This design was run with modified .lib files in place of the original ASAP7 PDK's. Gate delays, capacitances and power were changed (see the excerpt below), so these are not the results of the original ASAP7. The PDK's .lef, .gds and wire RC files are unchanged.

--- config.mk ---
export PLATFORM = asap7
export DESIGN_NAME = seg_scan_driver
export DESIGN_NICKNAME = d
export VERILOG_FILES = /design/src/rtl/seg_scan_driver.sv
export SDC_FILE = /design/constraint.sdc
export NUM_CORES = 1
export LEC_CHECK = 0
export BUFFER_PORTS_ARGS = -buffer_cell BUFx4_ASAP7_75t_R
export CORE_MARGIN = 1
export CORE_UTILIZATION = 47
export CORNER = TC
export CTS_CLUSTER_DIAMETER = 30
export DETAILED_ROUTE_END_ITERATION = 7
export GPL_TIMING_DRIVEN = 0
export PLACE_DENSITY = 0.78
export SLEW_MARGIN = 20
export SYNTH_ARGS = -nofsm -noshare
export SYNTH_HDL_FRONTEND = slang
export SYNTH_SLANG_ARGS = --single-unit
export TC_NLDM_LIB_FILES = /design/modified/asap7sc7p5t_AO_RVT_TT_nldm_211120.lib /design/modified/asap7sc7p5t_INVBUF_RVT_TT_nldm_220122.lib /design/modified/asap7sc7p5t_OA_RVT_TT_nldm_211120.lib /design/modified/asap7sc7p5t_SIMPLE_RVT_TT_nldm_211120.lib /design/modified/asap7sc7p5t_SEQ_RVT_TT_nldm_220123.lib
--- constraint.sdc ---
# times in ps, capacitances in fF
create_clock -name clk -period 420 [get_ports clk]
set_input_delay 63 -clock clk [delete_from_list [all_inputs] [get_ports clk]]
set_output_delay 63 -clock clk [all_outputs]
set_load 3 [all_outputs]
--- src/rtl/seg_scan_driver.sv ---
// seg_scan_driver: time-multiplexed scanner for a 4-digit 7-segment display.
// Define SEG_BLINK_EN to build the blink phase for digits selected by blink_mask.
module seg_scan_driver #(
   parameter int REFRESH_DIV = 100000,
   parameter int BLINK_TICKS = 250,
   parameter int LZB         = 1
) (
   input  logic       clk,
   input  logic       rst_n,
   input  logic [3:0] digit0,
   input  logic [3:0] digit1,
   input  logic [3:0] digit2,
   input  logic [3:0] digit3,
   input  logic [3:0] dp_in,
   input  logic [3:0] blink_mask,
   output logic [3:0] an,
   output logic [6:0] seg,
   output logic       dp,
   output logic       slot_tick
);

   localparam int PW = (REFRESH_DIV > 1) ? $clog2(REFRESH_DIV) : 1;
   localparam logic [PW-1:0] PLAST = PW'(REFRESH_DIV - 1);

   logic [PW-1:0] pre_cnt;
   logic          tick;
   logic [1:0]    idx;
   logic [3:0]    cur_digit;
   logic          cur_dp;
   logic          hidden;
   logic          lz_blank;
   logic [3:0]    an_next;
   logic [6:0]    seg_next;
   logic          dp_next;

   function automatic logic [6:0] seg_decode(input logic [3:0] d);
      logic [6:0] s;
      unique case (d)
         4'd0:    s = 7'h40;
         4'd1:    s = 7'h79;
         4'd2:    s = 7'h24;
         4'd3:    s = 7'h30;
         4'd4:    s = 7'h19;
         4'd5:    s = 7'h12;
         4'd6:    s = 7'h02;
         4'd7:    s = 7'h78;
         4'd8:    s = 7'h00;
         4'd9:    s = 7'h10;
         default: s = 7'h7F;
      endcase
      return s;
   endfunction

   assign tick = (pre_cnt == PLAST);

   // Prescaler: one tick per REFRESH_DIV cycles marks the end of a digit slot
   always_ff @(posedge clk or negedge rst_n) begin
      if (!rst_n) begin
         pre_cnt <= '0;
      end else if (tick) begin
         pre_cnt <= '0;
      end else begin
         pre_cnt <= pre_cnt + PW'(1);
      end
   end

   // Digit index advances once per slot; slot_tick flags the new slot
   always_ff @(posedge clk or negedge rst_n) begin
      if (!rst_n) begin
         idx       <= 2'd0;
         slot_tick <= 1'b0;
      end else begin
         slot_tick <= tick;
         if (tick) begin
            idx <= idx + 2'd1;
         end
      end
   end

   // Select the digit and decimal-point request of the active slot
   always_comb begin
      cur_digit = digit0;
      cur_dp    = dp_in[0];
      unique case (idx)
         2'd0: begin
            cur_digit = digit0;
            cur_dp    = dp_in[0];
         end
         2'd1: begin
            cur_digit = digit1;
            cur_dp    = dp_in[1];
         end
         2'd2: begin
            cur_digit = digit2;
            cur_dp    = dp_in[2];
         end
         default: begin
            cur_digit = digit3;
            cur_dp    = dp_in[3];
         end
      endcase
   end

`ifdef SEG_BLINK_EN
   localparam int BW = (BLINK_TICKS > 1) ? $clog2(BLINK_TICKS) : 1;
   localparam logic [BW-1:0] BLAST = BW'(BLINK_TICKS - 1);

   logic [BW-1:0] blink_cnt;
   logic          blink_hide;

   // Blink phase flips every BLINK_TICKS slots; mask edits never touch it
   always_ff @(posedge clk or negedge rst_n) begin
      if (!rst_n) begin
         blink_cnt  <= '0;
         blink_hide <= 1'b0;
      end else if (tick) begin
         if (blink_cnt == BLAST) begin
            blink_cnt  <= '0;
            blink_hide <= ~blink_hide;
         end else begin
            blink_cnt <= blink_cnt + BW'(1);
         end
      end
   end

   assign hidden = blink_hide & blink_mask[idx];
`else
   logic unused_blink;

   assign unused_blink = (^blink_mask) ^ (BLINK_TICKS > 0);
   assign hidden       = 1'b0;
`endif

   // Next display value: anode one-hot-low, decode, blanking rules
   always_comb begin
      an_next  = ~(4'b0001 << idx);
      lz_blank = (LZB != 0) && (idx == 2'd3) && (cur_digit == 4'd0);
      seg_next = lz_blank ? 7'h7F : seg_decode(cur_digit);
      dp_next  = ~cur_dp;
      if (hidden) begin
         seg_next = 7'h7F;
         dp_next  = 1'b1;
      end
   end

   // Registered display outputs, refreshed every cycle
   always_ff @(posedge clk or negedge rst_n) begin
      if (!rst_n) begin
         an  <= 4'hF;
         seg <= 7'h7F;
         dp  <= 1'b1;
      end else begin
         an  <= an_next;
         seg <= seg_next;
         dp  <= dp_next;
      end
   end

endmodule

--- asap7_excerpts/config.mk ---
# Excerpt of asap7/config.mk
# A value set with ?= is a default, which the design's own settings replace.
export DONT_USE_CELLS          = *x1p*_ASAP7* *xp*_ASAP7*
export DONT_USE_CELLS          += SDF* ICG*
export MIN_ROUTING_LAYER       ?= M2
export MIN_CLK_ROUTING_LAYER   ?= M4
export MAX_ROUTING_LAYER       ?= M7
--- asap7_excerpts/tech.lef ---
# Excerpt of asap7/lef/asap7_tech_1x_201209.lef
LAYER M2
  TYPE ROUTING ;
  DIRECTION HORIZONTAL ;
  WIDTH 0.018 ;
  PITCH 0.045 0.036 ;
END M2
LAYER M3
  TYPE ROUTING ;
  DIRECTION VERTICAL ;
  PITCH 0.036 ;
  WIDTH 0.018 ;
END M3
LAYER M4
  TYPE ROUTING ;
  DIRECTION HORIZONTAL ;
  PITCH 0.048 ;
  WIDTH 0.024 ;
END M4
LAYER M5
  TYPE ROUTING ;
  DIRECTION VERTICAL ;
  PITCH 0.048 ;
  WIDTH 0.024 ;
END M5
LAYER M6
  TYPE ROUTING ;
  DIRECTION HORIZONTAL ;
  PITCH 0.064 ;
  WIDTH 0.032 ;
END M6
LAYER M7
  TYPE ROUTING ;
  DIRECTION VERTICAL ;
  PITCH 0.064 ;
  WIDTH 0.032 ;
  TYPE ROUTING ;
  DIRECTION VERTICAL ;
END M7
# Excerpt of asap7/lef/asap7sc7p5t_28_R_1x_220121a.lef
SITE asap7sc7p5t
  CLASS CORE ;
  SIZE 0.054 BY 0.270 ;
END asap7sc7p5t
--- asap7_excerpts/setRC.tcl ---
# Excerpt of asap7/setRC.tcl
# kohm/um and fF/um, for estimates until the routed wires are extracted.
set_layer_rc -layer M2 -resistance 4.62311E-02 -capacitance 1.84542E-01
set_layer_rc -layer M3 -resistance 3.63251E-02 -capacitance 1.53955E-01
set_layer_rc -layer M4 -resistance 2.03083E-02 -capacitance 1.89434E-01
set_layer_rc -layer M5 -resistance 1.93005E-02 -capacitance 1.71593E-01
set_layer_rc -layer M6 -resistance 1.18619E-02 -capacitance 1.76146E-01
set_layer_rc -layer M7 -resistance 1.25311E-02 -capacitance 1.47030E-01
set_wire_rc -signal -resistance 3.23151E-02 -capacitance 1.73323E-01
set_wire_rc -clock -resistance 5.13971E-02 -capacitance 1.44549E-01
--- asap7_excerpts/modified/cells.lib ---
/* Modified .lib (not the original ASAP7 values) */
/* An excerpt, not the whole library; the values are the modified ones that the flow read. It holds,
   for a selection of cell families, the type with the most total area after synthesis of the first
   run. It also covers part of the worst setup path after synthesis of the first run. Delay tables
   are given for some arcs of that path, cut to the rows and columns near its slews and loads. Where
   several tables fit an arc's edges, the slowest sets its delay; tables that set no delay on this
   path are left out. The other tables are samples, cut to their first index points. All files have
   the units and conditions of the first. Other cells, attributes and tables are omitted. */
/* /design/modified/asap7sc7p5t_AO_RVT_TT_nldm_211120.lib (modified) */
library (asap7sc7p5t_AO_RVT_TT_nldm_211120) {
  delay_model : table_lookup;
  capacitive_load_unit (1,ff);
  leakage_power_unit : "1pW";
  time_unit : "1ps";
  voltage_unit : "1V";
  nom_voltage : 0.7;
  lu_table_template (delay_template_7x7_x1) {
    variable_1 : input_net_transition;
    variable_2 : total_output_net_capacitance;
  }
  cell (AO21x1_ASAP7_75t_R) {
    area : 0.08748;
    leakage_power () {
      value : 77.6531;
    }
    pin (Y) {
      direction : output;
      function : "(A1 * A2) + (B)";
      max_capacitance : 46.08;
      timing () {
        related_pin : "A1";
        timing_sense : positive_unate;
        timing_type : combinational;
        cell_rise (delay_template_7x7_x1) {
          index_1 ("5, 10");
          index_2 ("0.72, 1.44, 2.88");
          values ( \
            "20.1942, 24.1578, 31.3601", \
            "21.536, 25.4977, 32.6934" \
          );
        }
      }
    }
    pin (A1) {
      direction : input;
      capacitance : 0.417019;
    }
    pin (A2) {
      direction : input;
      capacitance : 0.427515;
    }
    pin (B) {
      direction : input;
      capacitance : 0.428053;
    }
  }
}
/* /design/modified/asap7sc7p5t_INVBUF_RVT_TT_nldm_220122.lib (modified) */
library (asap7sc7p5t_INVBUF_RVT_TT_nldm_211120) {
  lu_table_template (delay_template_7x7_x1) {
    variable_1 : input_net_transition;
    variable_2 : total_output_net_capacitance;
  }
  power_lut_template (power_template_7x7_x1) {
    variable_1 : input_transition_time;
    variable_2 : total_output_net_capacitance;
  }
  cell (BUFx2_ASAP7_75t_R) {
    area : 0.0729;
    leakage_power () {
      value : 91.4054;
    }
    pin (Y) {
      direction : output;
      function : "A";
      max_capacitance : 92.16;
      timing () {
        related_pin : "A";
        timing_sense : positive_unate;
        timing_type : combinational;
        cell_rise (delay_template_7x7_x1) {
          index_1 ("5, 10, 20");
          index_2 ("1.44, 2.88");
          values ( \
            "23.3092, 27.8728", \
            "25.756, 30.2237", \
            "30.2025, 34.7004" \
          );
        }
      }
    }
    pin (A) {
      direction : input;
      capacitance : 0.491537;
    }
  }
  cell (INVx1_ASAP7_75t_R) {
    area : 0.04374;
    leakage_power () {
      value : 35.8112;
    }
    pin (Y) {
      direction : output;
      function : "!A";
      max_capacitance : 46.08;
      timing () {
        related_pin : "A";
        timing_sense : negative_unate;
        timing_type : combinational;
        cell_rise (delay_template_7x7_x1) {
          index_1 ("5, 10");
          index_2 ("0.72, 1.44");
          values ( \
            "8.9793, 12.7936", \
            "11.3092, 15.1007" \
          );
        }
      }
      internal_power () {
        related_pin : "A";
        rise_power (power_template_7x7_x1) {
          index_1 ("5, 10");
          index_2 ("0.72, 1.44, 2.88");
          values ( \
            "0.132518, 0.135985, 0.138328", \
            "0.126698, 0.129969, 0.130971" \
          );
        }
      }
    }
    pin (A) {
      direction : input;
      capacitance : 0.545537;
    }
  }
}
/* /design/modified/asap7sc7p5t_OA_RVT_TT_nldm_211120.lib (modified) */
library (asap7sc7p5t_OA_RVT_TT_nldm_211120) {
  lu_table_template (delay_template_7x7_x1) {
    variable_1 : input_net_transition;
    variable_2 : total_output_net_capacitance;
  }
  cell (OA211x2_ASAP7_75t_R) {
    area : 0.11664;
    leakage_power () {
      value : 182.213;
    }
    pin (Y) {
      direction : output;
      function : "(A1 * B * C) + (A2 * B * C)";
      max_capacitance : 92.16;
      timing () {
        related_pin : "A1";
        timing_sense : positive_unate;
        timing_type : combinational;
        cell_rise (delay_template_7x7_x1) {
          index_1 ("5, 10");
          index_2 ("1.44, 2.88");
          values ( \
            "34.3849, 39.8571", \
            "36.2266, 41.7057" \
          );
        }
      }
    }
    pin (A1) {
      direction : input;
      capacitance : 0.453926;
    }
    pin (A2) {
      direction : input;
      capacitance : 0.480724;
    }
    pin (B) {
      direction : input;
      capacitance : 0.366245;
    }
    pin (C) {
      direction : input;
      capacitance : 0.376142;
    }
  }
}
/* /design/modified/asap7sc7p5t_SIMPLE_RVT_TT_nldm_211120.lib (modified) */
library (asap7sc7p5t_SIMPLE_RVT_TT_nldm_211120) {
  lu_table_template (delay_template_7x7_x1) {
    variable_1 : input_net_transition;
    variable_2 : total_output_net_capacitance;
  }
  power_lut_template (power_template_7x7_x1) {
    variable_1 : input_transition_time;
    variable_2 : total_output_net_capacitance;
  }
  cell (AND2x2_ASAP7_75t_R) {
    area : 0.08748;
    leakage_power () {
      value : 178.245;
    }
    pin (Y) {
      direction : output;
      function : "(A * B)";
      max_capacitance : 92.16;
      timing () {
        related_pin : "A";
        timing_sense : positive_unate;
        timing_type : combinational;
        cell_rise (delay_template_7x7_x1) {
          index_1 ("5, 10, 20");
          index_2 ("1.44, 2.88");
          values ( \
            "23.9384, 28.3526", \
            "25.4305, 29.8314", \
            "28.2745, 32.6678" \
          );
        }
      }
    }
    pin (A) {
      direction : input;
      capacitance : 0.338328;
    }
    pin (B) {
      direction : input;
      capacitance : 0.368425;
    }
  }
  cell (NAND2x1_ASAP7_75t_R) {
    area : 0.08748;
    leakage_power () {
      value : 63.8648;
    }
    pin (Y) {
      direction : output;
      function : "(!A) + (!B)";
      max_capacitance : 46.08;
      timing () {
        related_pin : "A";
        timing_sense : negative_unate;
        timing_type : combinational;
        cell_rise (delay_template_7x7_x1) {
          index_1 ("5, 10, 20");
          index_2 ("0.72, 1.44");
          values ( \
            "14.7355, 18.9446", \
            "17.1713, 21.5187", \
            "22.366, 26.6314" \
          );
        }
      }
    }
    pin (A) {
      direction : input;
      capacitance : 0.792146;
    }
    pin (B) {
      direction : input;
      capacitance : 0.792265;
    }
  }
  cell (NOR2x1_ASAP7_75t_R) {
    area : 0.08748;
    leakage_power () {
      value : 91.0897;
    }
    pin (Y) {
      direction : output;
      function : "(!A * !B)";
      max_capacitance : 46.08;
      timing () {
        related_pin : "A";
        timing_sense : negative_unate;
        timing_type : combinational;
        cell_rise (delay_template_7x7_x1) {
          index_1 ("5, 10, 20");
          index_2 ("0.72, 1.44, 2.88");
          values ( \
            "9.68598, 12.614, 18.3823", \
            "11.2552, 14.2064, 20.0046", \
            "13.7466, 17.0305, 22.8599" \
          );
        }
      }
    }
    pin (A) {
      direction : input;
      capacitance : 1.04141;
    }
    pin (B) {
      direction : input;
      capacitance : 1.05787;
    }
  }
  cell (OR4x1_ASAP7_75t_R) {
    area : 0.10206;
    leakage_power () {
      value : 82.609;
    }
    pin (Y) {
      direction : output;
      function : "(A) + (B) + (C) + (D)";
      max_capacitance : 46.08;
      timing () {
        related_pin : "C";
        timing_sense : positive_unate;
        timing_type : combinational;
        cell_fall (delay_template_7x7_x1) {
          index_1 ("20, 40, 80");
          index_2 ("2.88, 5.76, 11.52");
          values ( \
            "58.1706, 71.0935, 94.1477", \
            "62.657, 75.554, 98.6487", \
            "70.1934, 83.3958, 106.608" \
          );
        }
      }
      timing () {
        related_pin : "D";
        timing_sense : positive_unate;
        timing_type : combinational;
        cell_fall (delay_template_7x7_x1) {
          index_1 ("20, 40");
          index_2 ("0.72, 1.44, 2.88, 5.76");
          values ( \
            "46.2723, 51.0449, 58.7636, 71.6866", \
            "50.2646, 55.0232, 62.7029, 75.6219" \
          );
        }
      }
    }
    pin (A) {
      direction : input;
      capacitance : 0.602137;
    }
    pin (B) {
      direction : input;
      capacitance : 0.557374;
    }
    pin (C) {
      direction : input;
      capacitance : 0.553255;
    }
    pin (D) {
      direction : input;
      capacitance : 0.572904;
    }
  }
  cell (OR5x1_ASAP7_75t_R) {
    area : 0.11664;
    pin (Y) {
      direction : output;
      function : "(A) + (B) + (C) + (D) + (E)";
      max_capacitance : 46.08;
      timing () {
        related_pin : "E";
        timing_sense : positive_unate;
        timing_type : combinational;
        cell_fall (delay_template_7x7_x1) {
          index_1 ("40, 80");
          index_2 ("1.44, 2.88");
          values ( \
            "65.7367, 74.2421", \
            "71.5062, 80.1304" \
          );
        }
      }
    }
    pin (A) {
      direction : input;
      capacitance : 0.521828;
    }
    pin (B) {
      direction : input;
      capacitance : 0.474364;
    }
    pin (C) {
      direction : input;
      capacitance : 0.472686;
    }
    pin (D) {
      direction : input;
      capacitance : 0.473322;
    }
    pin (E) {
      direction : input;
      capacitance : 0.511003;
    }
  }
  cell (TIEHIx1_ASAP7_75t_R) {
    area : 0.04374;
    leakage_power () {
      value : 0.701466;
    }
    pin (H) {
      direction : output;
      function : "1";
    }
  }
  cell (XOR2x2_ASAP7_75t_R) {
    area : 0.16038;
    leakage_power () {
      value : 256.046;
    }
    pin (Y) {
      direction : output;
      function : "(A * !B) + (!A * B)";
      max_capacitance : 92.16;
      timing () {
        related_pin : "B";
        timing_sense : negative_unate;
        timing_type : combinational;
        when : "A";
        cell_rise (delay_template_7x7_x1) {
          index_1 ("20, 40, 80");
          index_2 ("1.44, 2.88");
          values ( \
            "63.0248, 69.3543", \
            "72.8382, 79.2776", \
            "86.8427, 93.1686" \
          );
        }
      }
      internal_power () {
        related_pin : "B";
        when : "!A";
        rise_power (power_template_7x7_x1) {
          index_1 ("5, 10, 20");
          index_2 ("1.44, 2.88");
          values ( \
            "0.332739, 0.343145", \
            "0.32803, 0.339011", \
            "0.323346, 0.333124" \
          );
        }
      }
    }
    pin (A) {
      direction : input;
      capacitance : 0.939254;
    }
    pin (B) {
      direction : input;
      capacitance : 0.991472;
    }
  }
}
/* /design/modified/asap7sc7p5t_SEQ_RVT_TT_nldm_220123.lib (modified) */
library (asap7sc7p5t_SEQ_RVT_TT_nldm_220123) {
  lu_table_template (delay_template_7x7) {
    variable_1 : input_net_transition;
    variable_2 : total_output_net_capacitance;
  }
  power_lut_template (passive_power_template_7x1) {
    variable_1 : input_transition_time;
  }
  cell (DFFASRHQNx1_ASAP7_75t_R) {
    area : 0.37908;
    leakage_power () {
      value : 210.645;
    }
    pin (QN) {
      direction : output;
      function : "IQN";
      max_capacitance : 46.08;
      timing () {
        related_pin : "CLK";
        timing_sense : non_unate;
        timing_type : rising_edge;
        cell_fall (delay_template_7x7) {
          index_1 ("5, 10, 20");
          index_2 ("1.44, 2.88, 5.76");
          values ( \
            "104.639, 120.989, 145.162", \
            "107.744, 124.102, 148.274", \
            "113.79, 130.151, 154.328" \
          );
        }
      }
    }
    pin (CLK) {
      direction : input;
      capacitance : 0.356432;
      internal_power () {
        when : "(!D * !RESETN * !SETN * !QN)";
        rise_power (passive_power_template_7x1) {
          index_1 ("5, 10, 20");
          values ( \
            "0.37649, 0.372392, 0.365511" \
          );
        }
      }
    }
    pin (D) {
      direction : input;
      capacitance : 0.432493;
    }
    pin (RESETN) {
      direction : input;
      capacitance : 0.569638;
    }
    pin (SETN) {
      direction : input;
      capacitance : 0.831176;
    }
    ff (IQN,IQNN) {
      clear : "!SETN";
      clocked_on : "CLK";
      next_state : "!D";
      preset : "!RESETN";
    }
  }
}
Results with the modified .lib:
; Yosys cells after proc, flatten, opt, wreduce, memory -nomap -nowiden
; Memory sizes are Yosys's and may differ from the RTL's.
; Cells that the tools add are included.
[word_totals]
regBits = 32
latchBits = 0
mem_bits_rw = 0
rom_bits = 112
input_bits = 26
mem_count = 1
[mem_list]
columns = memory, depth, word_bits, read_ports, rd_ports_with_merged_regs, write_ports, line
row1 = (name not given), 16, 7, 1, 0, 0, 38  ; unique case (d)
[classes]
addsub = 2
n_mul = 0
div = 0
n_lt_le_gt_ge = 0
n_eq_ne = 4
shift = 1
muxes = 4
bitwise = 2
reduce_logical = 3
[ops]
columns = operator, count
row1 = "17-bit by 1-bit adder with 17-bit output, second input constant", 1
row2 = "17-bit equality test, second input constant", 1
row3 = 17-bit two-way mux, 1
row4 = 4-bit one-hot mux with 3 select lines, 1
row5 = 7-bit two-way mux, 1
row6 = "2-bit equality test, second input constant", 2
row7 = 4-bit zero test, 1
row8 = 4-bit inverter, 1
row9 = "1-bit by 2-bit left shift with 4-bit output, first input constant", 1
row10 = 1-bit one-hot mux with 3 select lines, 1
row11 = "2-bit by 1-bit adder with 2-bit output, second input constant", 1
row12 = "2-bit by 1-bit equality test with 1-bit output, second input constant", 1
row13 = 2-bit zero test, 1
row14 = 1-bit logical AND, 1
row15 = 1-bit inverter, 1

; Longest topological paths before layout
; Gate-level depths: netlist of the first run.
[depth]
word_depth = 5
mapped_depth = 7
ltp_nobuf = 5

; Worst setup path before layout of the first run
; OpenSTA, ideal clock, no wires.
[synth_path]
kind = register to register
start = register pre_cnt[0]
end = register pre_cnt[15]
setup_time_ps = 35.6
arrival_ps = 411.2
setup_slack_ps = -26.8
path_stages_with_launch = 6
path_cell_list = DFFASRHQNx1 -> OR5x1 -> OR4x1 -> OR4x1 -> XOR2x2 -> AND2x2
[synth_via]
elab_chain_len = 2
elab_cells_between_ends = 3
[synth_rtl]
columns = item, line
row1 = start: declaration, 25  ; logic [PW-1:0] pre_cnt;
row2 = start signal: assignment, 63  ; pre_cnt <= pre_cnt + PW'(1);
row3 = 17-bit by 1-bit adder with 17-bit output / 17-bit equality test (equally long branches), "63, 54"
row4 = 17-bit two-way mux (*), 60  ; end else if (tick) begin
; Every way passes the cells marked *; elsewhere a longest branch is shown, timed or not.
; A chain may end at the register's enable or synchronous reset.

; Worst setup path in the final report of the first run
[layout_path]
start = register pre_cnt[9]
end = register pre_cnt[15]
; The elaborated chain is that of the path after synthesis.

; Use of the excerpt's cells after synthesis of the first run
[synth_cells_by_type]
columns = cell, count, total_area_um2
row1 = DFFASRHQNx1, 32, 12.131
row2 = XOR2x2, 8, 1.283
row3 = INVx1, 28, 1.225
row4 = AND2x2, 13, 1.137
row5 = NAND2x1, 12, 1.050
row6 = OA211x2, 8, 0.933
row7 = AO21x1, 10, 0.875
row8 = OR4x1, 8, 0.816
row9 = BUFx2, 11, 0.802
row10 = NOR2x1, 7, 0.612
row11 = OR5x1, 2, 0.233
row12 = TIEHIx1, 1, 0.044
row13 = other types (14), 37, 4.374
row14 = total, 177, 25.515

; Worst setup path after synthesis of the first run, arc by arc
; OpenSTA, ideal clock, no wires.
[synth_path_start]
kind = register to register
launch_clock_arrival_ps = 0.0
[synth_arcs]
columns = cell, pins, edges, input_transition_ps, load_cap_fF, arc_delay_ps, t_out_ps
row1 = DFFASRHQNx1, CLK -> QN, rise -> fall, 0.0, 3.37, 122.0, 122.0
row2 = OR5x1, E -> Y, fall -> fall, 74.3, 2.80, 78.8, 200.8
row3 = OR4x1, C -> Y, fall -> fall, 37.0, 3.00, 62.5, 263.3
row4 = OR4x1, D -> Y, fall -> fall, 35.5, 2.52, 59.9, 323.2
row5 = XOR2x2, B -> Y, fall -> rise, 32.1, 0.34, 64.1, 387.3
row6 = AND2x2, A -> Y, rise -> rise, 15.4, 0.43, 23.9, 411.2
[synth_path_end]
arrival_ps = 411.2
required_time_ps = 384.4
setup_slack_ps = -26.8

Results with the modified .lib:
==> impl_metrics.env, run 1 <==
export IMPL_finalHoldWorstSlack_ps=22.0
export IMPL_worst_ep_arrival_time_ps=463
export IMPL_maxSlewHeadroom_pct=71.1
export IMPL_switching_power_mw=0.0368
export IMPL_detailedPlacementHpwl_um=311
export IMPL_detailedRoute_firstPassIterationCount=3
export IMPL_dp_cells=294
export IMPL_start_util_pct=49.9
export IMPL_fraction_of_final_layout_cells_sized_beyond_drive_strength_1_pct=45.7
export IMPL_maxCapViolCount=0
export IMPL_total_power_mw=0.168
export IMPL_cts_tree="done"
export IMPL_timing_final_crit_period_ps=421
export IMPL_pnr_worst_setup_slack_ps=-0.704
export IMPL_syn_area_um2=25.5
export IMPL_area_growth_synth_to_final_pct=34.6
export IMPL_cellPowerDensity_mw_per_mm2=4880
export IMPL_core_area_um2=51.2
export IMPL_irDropWorstVdd_uv=1140
export IMPL_nets=294
export IMPL_syn_inst=177
export IMPL_clk_transition_reported_paths_ps=36
export IMPL_first_global_vias=1711
export IMPL_grt_max_degree=33
export IMPL_finalHoldViolCount=0
export IMPL_port_buffer_count=34
export IMPL_die_height_um=9.37
export IMPL_insertion_delay_ps=68
export IMPL_grt_pass1_wl_um=733
export IMPL_timing_clock_skew_ps=6.58
export IMPL_pre_cts_slack_ps=-36.6
export IMPL_final_period_utilization_pct=100
export IMPL_drtAntennaViolNets=0
export IMPL_total_leakage_power_nw=23.2
export IMPL_seq_power_share_pct=52.5
export IMPL_tritoncts_num_buffers=5
export IMPL_htree_levels=2
export IMPL_post_synth_cell_area_avg_um2=0.144
export IMPL_die_outline_area_um2=87.7
export IMPL_fmax_mhz=2380
export IMPL_setup_tns_final_ps=-0.704
export IMPL_postPlaceCellArea_um2=31.9
export IMPL_ioPinCount=39
export IMPL_fp_row_count=26
export IMPL_max_clock_path_buffers=2
export IMPL_combPwrFrac_pct=15.7
export IMPL_crit_fanout=4
export IMPL_required_ps=462
export IMPL_die_width_um=9.37
export IMPL_number_of_sinks_handled_by_clock_tree_synthesis=32
export IMPL_setup_violations=1
export IMPL_drc=0
export IMPL_final_max_slew_violation_count=0
export IMPL_p_int_mw=0.131
export IMPL_yosys_warnings=1
export IMPL_routabilityCongestion=0.535
export IMPL_utilization_pct=67.1
export IMPL_fin_cells=321
export IMPL_p_clk_share_pct=31.8
export IMPL_route_final_wire_length_um=427
export IMPL_ys_ff_latch=32
export IMPL_unrepaired_setup_endpoints_after_global_routing="yes"
export IMPL_clock_root_buffer="BUFx2"
export IMPL_wire_per_inst_um=1.33
export IMPL_crit_path_end_kind="flop"
export IMPL_netlist_cell_type_count=26
export IMPL_violations="negative setup slack"
export IMPL_number_of_antenna_repair_diodes=0
export IMPL_drt_iter0_drc=16
export IMPL_fillerInstances=270
export IMPL_vias_per_cell=5.64
export IMPL_critPathLaunchType="flop"
export IMPL_p_sw_share_pct=21.9
export IMPL_outcome="finished with violations"
export IMPL_gr_usage_all_layers_pct=6.49
export IMPL_post_route_cell_area_um2=34.4
export IMPL_criticalPathCategory="flop to flop"
export IMPL_min_delay_path_class="input pin to asynchronous set/reset pin"
export IMPL_worst_margin_pin_slew_ps=92.5
export IMPL_synth_seq_area_share_pct=47.5
export IMPL_grt_remaining_overflow=0
export IMPL_vias=1810
[routing by layer]
metal | global-route usage, % | wire length, µm | vias to the layer above
M5 | 3.38 | 27 | 0
M1 | - | - | 722
M4 | 2.58 | 34 | 25
M7 | 0 | 0 | -
M2 | 13.6 | 160 | 972
M3 | 12.5 | 204 | 91
M6 | 0 | 0 | 0
[cell type report]
type	instances	area, µm²	area share [%]
plain buffers	11	0.846	2.46
clock buffers	7	0.714	2.08
clock inverters	1	0.0729	0.212
inverters	28	1.24	3.61
multi-input cells	104	11.2	32.7
flip-flops and latches	32	12.1	35.3
well taps	52	1.52	4.41
tie cells	32	1.40	4.07
repair buffers	54	5.19	15.1
[sequential cells by signal (all words and copies together) (netlist names)]
| name | cells |
|---|---|
| slot_tick | 1 |
| pre_cnt | 17 |
| idx | 2 |
| seg | 7 |
| an | 4 |
| dp | 1 |
[critical path: stages (launching register included)]
cell,delay [ps]
DFFASRHQNx1,137
OR5x1,65
OR4x1,51
OR4x1,54
XOR2x2,64
AND2x2,24
[cells in the mapped netlist]
| cell | n | area [µm²] |
|---|---|---|
| TIEHIx1 | 1 | 0.0437 |
| AOI21x1 | 2 | 0.233 |
| INVx1 | 28 | 1.22 |
| AO221x1 | 1 | 0.146 |
| DFFASRHQNx1 | 32 | 12.1 |
| AO211x2 | 3 | 0.700 |
| OR5x1 | 2 | 0.233 |
| OA22x2 | 1 | 0.146 |
| BUFx2 | 11 | 0.802 |
| AND3x1 | 4 | 0.350 |
| OAI21x1 | 3 | 0.350 |
| NOR2x1 | 7 | 0.612 |
| BUFx3 | 1 | 0.0875 |
| OA211x2 | 8 | 0.933 |
| XNOR2x2 | 3 | 0.481 |
| AO21x1 | 10 | 0.875 |
| OR2x2 | 6 | 0.525 |
| AND2x2 | 13 | 1.14 |
| OA21x2 | 6 | 0.612 |
| AND4x1 | 1 | 0.102 |
| XOR2x2 | 8 | 1.28 |
| NAND3x1 | 1 | 0.160 |
| AO22x1 | 1 | 0.131 |
| NAND2x1 | 12 | 1.05 |
| OR4x1 | 8 | 0.816 |
| OR3x1 | 4 | 0.350 |
[path summary, 6_finish.rpt]
path	from	endpoint	slack, ps	cells past startpoint
min in group clk	dp_in[0]	dp	45	4
worst min register to register	pre_cnt[0]	pre_cnt[0]	120	1
worst max register to register	pre_cnt[9]	pre_cnt[15]	-0.7	5
max in group asynchronous	rst_n	dp	307	3
worst max-delay path	pre_cnt[9]	pre_cnt[15]	-0.7	5
worst min-delay path	rst_n	pre_cnt[4]	22	3
[repair_timing]
action	4_1_cts	5_1_grt
pin swaps	4	6
resized for setup	4	1
hold endpoints to repair	20	12
setup buffers	15	2
cloned	1	0
endpoints found under the setup margin	7	5
hold buffers	1	1
[power groups by stage]
| stage | combinational [mW] | sequential [mW] | clock (mW) |
|---|---|---|---|
| finish | 0.0264 | 0.0880 | 0.0533 |
| global route | 0.0278 | 0.0880 | 0.0569 |
| CTS | 0.0264 | 0.0880 | 0.0540 |
| detailed placement | 0.0262 | 0.0911 | 0 |
| global placement | 0.0259 | 0.0911 | 0 |
| floorplan | 0.0155 | 0.0911 | 0 |
[cells in the final DEF, fill, tap and decap left out, types with 4 or more instances in the layout]
master and count:
AND2x2 13, OA211x2 8, NAND2x1 12, INVx1 27, AO21x1 10, OR4x1 7
OA21x2 6, NOR2x1 7, TIEHIx1 32, BUFx3 21, BUFx4 34, DFFASRHQNx1 32
OR2x2 6, OR3x1 4, XOR2x2 8, BUFx2 15, AND3x1 4
[logic make-up (layout without fill, tap and decap cells)]
logic type / after synthesis / count (layout) / synth area share [%]
xor+xnor: 11 / 11 / 6.91
simple gates: 58 / 58 / 20.9
flops: 32 / 32 / 47.5
other cells: 1 / 32 / 0.171
buf+inv: 40 / 101 / 8.29
compound gates: 35 / 35 / 16.2
(Power assumes the default switching activity.)
==> run 2, diff against run 1 <==
ABC_AREA = 1   (was unset)
PLACE_DENSITY = 0.75   (was 0.78)
SKIP_LAST_GASP = 1   (was unset)
clock period = 470 ps   (was 420 ps; I/O delays follow)
Results with the modified .lib:
==> run 2 against run 1 <==
The run now ends clean. Final area is 6.3% higher. Utilization is 5.4 points lower. Count of clock-buffer cells in the layout is 1 lower.
==> impl_metrics.env, run 2 <==
export IMPL_clk_transition_reported_paths_ps=37
export IMPL_synth_main_ff_cell="DFFASRHQNx1"
export IMPL_post_synth_cell_area_avg_um2=0.138
export IMPL_total_leakage_power_nw=22.1
export IMPL_die_outline_area_um2=98.0
export IMPL_yosys_warnings=1
export IMPL_core_area_um2=59.2
export IMPL_r2r_end="seg[6]"
export IMPL_crit_fanout=7
export IMPL_gr_usage_all_layers_pct=6.09
export IMPL_finalHoldViolCount=0
export IMPL_final_period_utilization_pct=87.7
export IMPL_post_cts_hold_buffer_count=1
export IMPL_post_route_cell_area_um2=36.5
export IMPL_route_final_wire_length_um=446
export IMPL_drtAntennaViolNets=0
export IMPL_worst_margin_pin_slew_ps=98.2
export IMPL_grt_remaining_overflow=0
export IMPL_number_of_antenna_repair_diodes=0
export IMPL_maxCapViolCount=0
export IMPL_netlist_cell_type_count=27
export IMPL_grt_pass1_wl_um=776
export IMPL_cp_startpoint="idx[1]"
export IMPL_timing_clock_skew_ps=4.82
export IMPL_area_growth_synth_to_final_pct=24.5
export IMPL_tritoncts_num_buffers=5
export IMPL_ys_ff_latch=32
export IMPL_top_register="pre_cnt"
export IMPL_syn_inst=213
export IMPL_synthArstFlopShare_pct=100
export IMPL_clock_root_buffer="BUFx2"
export IMPL_port_buffer_count=34
export IMPL_syn_area_um2=29.3
export IMPL_utilization_pct=61.7
export IMPL_criticalPathCategory="flop to flop"
export IMPL_max_clock_path_buffers=2
export IMPL_worst_reg2reg_path_depth=9
export IMPL_fp_row_count=28
export IMPL_first_global_vias=1826
export IMPL_vias=1885
export IMPL_drt_iter0_drc=19
export IMPL_synth_seq_area_share_pct=41.4
export IMPL_die_width_um=9.90
export IMPL_synthTopCellsByCount="45 x INVx1, 32 x DFFASRHQNx1, 32 x NOR2x1"
export IMPL_r2r_start="idx[1]"
export IMPL_fmax_mhz=2430
export IMPL_nets=312
export IMPL_drc=0
export IMPL_detailedPlacementHpwl_um=360
export IMPL_worst_ep_arrival_time_ps=456
export IMPL_htree_levels=2
export IMPL_grt_max_degree=33
export IMPL_vias_per_cell=5.50
export IMPL_unrepaired_setup_endpoints_after_global_routing="no"
export IMPL_endpoint="seg[6]"
export IMPL_start_util_pct=49.6
export IMPL_reg2reg_slack_ps=58
export IMPL_number_of_sinks_handled_by_clock_tree_synthesis=32
export IMPL_setup_tns_final_ps=0
export IMPL_ioPinCount=39
export IMPL_crit_path_end_kind="flop"
export IMPL_wire_per_inst_um=1.30
export IMPL_cellPowerDensity_mw_per_mm2=3910
export IMPL_leading_cell_type_in_the_layout_fill_and_taps_excluded="INVx1"
export IMPL_routabilityCongestion=0.516
export IMPL_critPathLaunchType="flop"
export IMPL_top_regs="pre_cnt (17), seg (7), an (4)"
export IMPL_cts_tree="done"
export IMPL_synth_most_common_cell="INVx1"
export IMPL_pnr_worst_setup_slack_ps=57.8
export IMPL_die_height_um=9.90
export IMPL_required_ps=514
export IMPL_synth_top_cell_by_area="DFFASRHQNx1"
export IMPL_irDropWorstVdd_uv=1040
export IMPL_maxSlewHeadroom_pct=69.3
export IMPL_setup_violations=0
export IMPL_final_max_slew_violation_count=0
export IMPL_cts_repair_resizes=0
export IMPL_post_cts_setup_buffer_count=0
export IMPL_insertion_delay_ps=68
export IMPL_min_delay_path_class="input pin to asynchronous set/reset pin"
export IMPL_outcome="completed"
export IMPL_largest_register_ffs=17
export IMPL_postPlaceCellArea_um2=35.8
export IMPL_layout_common_cells="45 x INVx1, 34 x BUFx4, 32 x NOR2x1, 32 x DFFASRHQNx1, 32 x TIEHIx1"
export IMPL_pre_cts_slack_ps=60.6
export IMPL_post_synth_main_area_contributors="DFFASRHQNx1 41%, NOR2x1 9.5%, INVx1 6.7%, AOI21x1 6.0%, XOR2x2 4.9%"
export IMPL_detailedRoute_firstPassIterationCount=2
export IMPL_yosysTopAreaCellShare_pct=41.4
export IMPL_timing_final_crit_period_ps=412
export IMPL_fraction_of_final_layout_cells_sized_beyond_drive_strength_1_pct=27.2
==> run 2: worst min-delay path by stage <==
stage / from / to / slack (ps)
finish: rst_n / idx[0] / 10
global placement: rst_n / idx[0] / 77
floorplan: rst_n / an[0] / 22
detailed placement: rst_n / idx[0] / 77
global route: rst_n / idx[0] / 6
CTS: rst_n / idx[0] / 8
==> run 2: cell type report <==
type,count,area [µm²]
well taps,56,1.63
inverters,50,2.41
flip-flops and latches,32,12.1
clock inverters,2,0.117
fillers,337,22.7
tie cells,32,1.40
repair buffers,35,3.54
plain buffers,5,0.773
clock buffers,6,0.539
multi-input cells,125,14.0
==> run 2: cells by family (layout without fill, tap and decap cells) <==
family          count (synthesis)  in the layout  share of synthesized area [%]
compound gates                 34             34                           13.5
xor+xnor                        9              9                           4.92
buf+inv                        55             98                           10.8
simple gates                   82             82                           29.2
flops                          32             32                           41.4
other cells                     1             32                          0.149
==> run 2: routing by layer <==
layer / wire, µm / GRT usage (%) / up-vias / part of all wire, %
M5: 23 / 3.01 / 0 / 5.2
M1: - / - / 760 / -
M7: 0 / 0 / - / 0
M3: 211 / 11.3 / 73 / 47
M4: 27 / 1.78 / 26 / 6.1
M2: 183 / 14.0 / 1026 / 41
M6: 0 / 0 / 0 / 0
==> run 2: critical path, cell delays in order, from the launching register on <==
cell and delay (ps):
DFFASRHQNx1 131, BUFx12f 46, INVx8 15, NOR2x1 26, NAND2x1 27, AOI21x1 35, INVx2 25, AO21x1 31
AO21x1 25, BUFx3 22
==> run 2: where the power goes <==
part / internal [mW] / total [mW] / switching [mW]
sequential: 0.0777 / 0.0782 / 0.000410
combinational: 0.0112 / 0.0230 / 0.0117
clock: 0.0182 / 0.0417 / 0.0235
total: 0.107 / 0.143 / 0.0357
==> run 2: stage by stage <==
step | cells | total power, mW | hold slack (ps)
after CTS | 343 | 0.144 | 7.55
after global placement | 334 | 0.104 | 77.2
after global routing | 343 | 0.148 | 5.92
after detailed placement | 334 | 0.104 | 77.3
after floorplan | 244 | 0.0942 | 22.5
final | 343 | 0.143 | 10.0
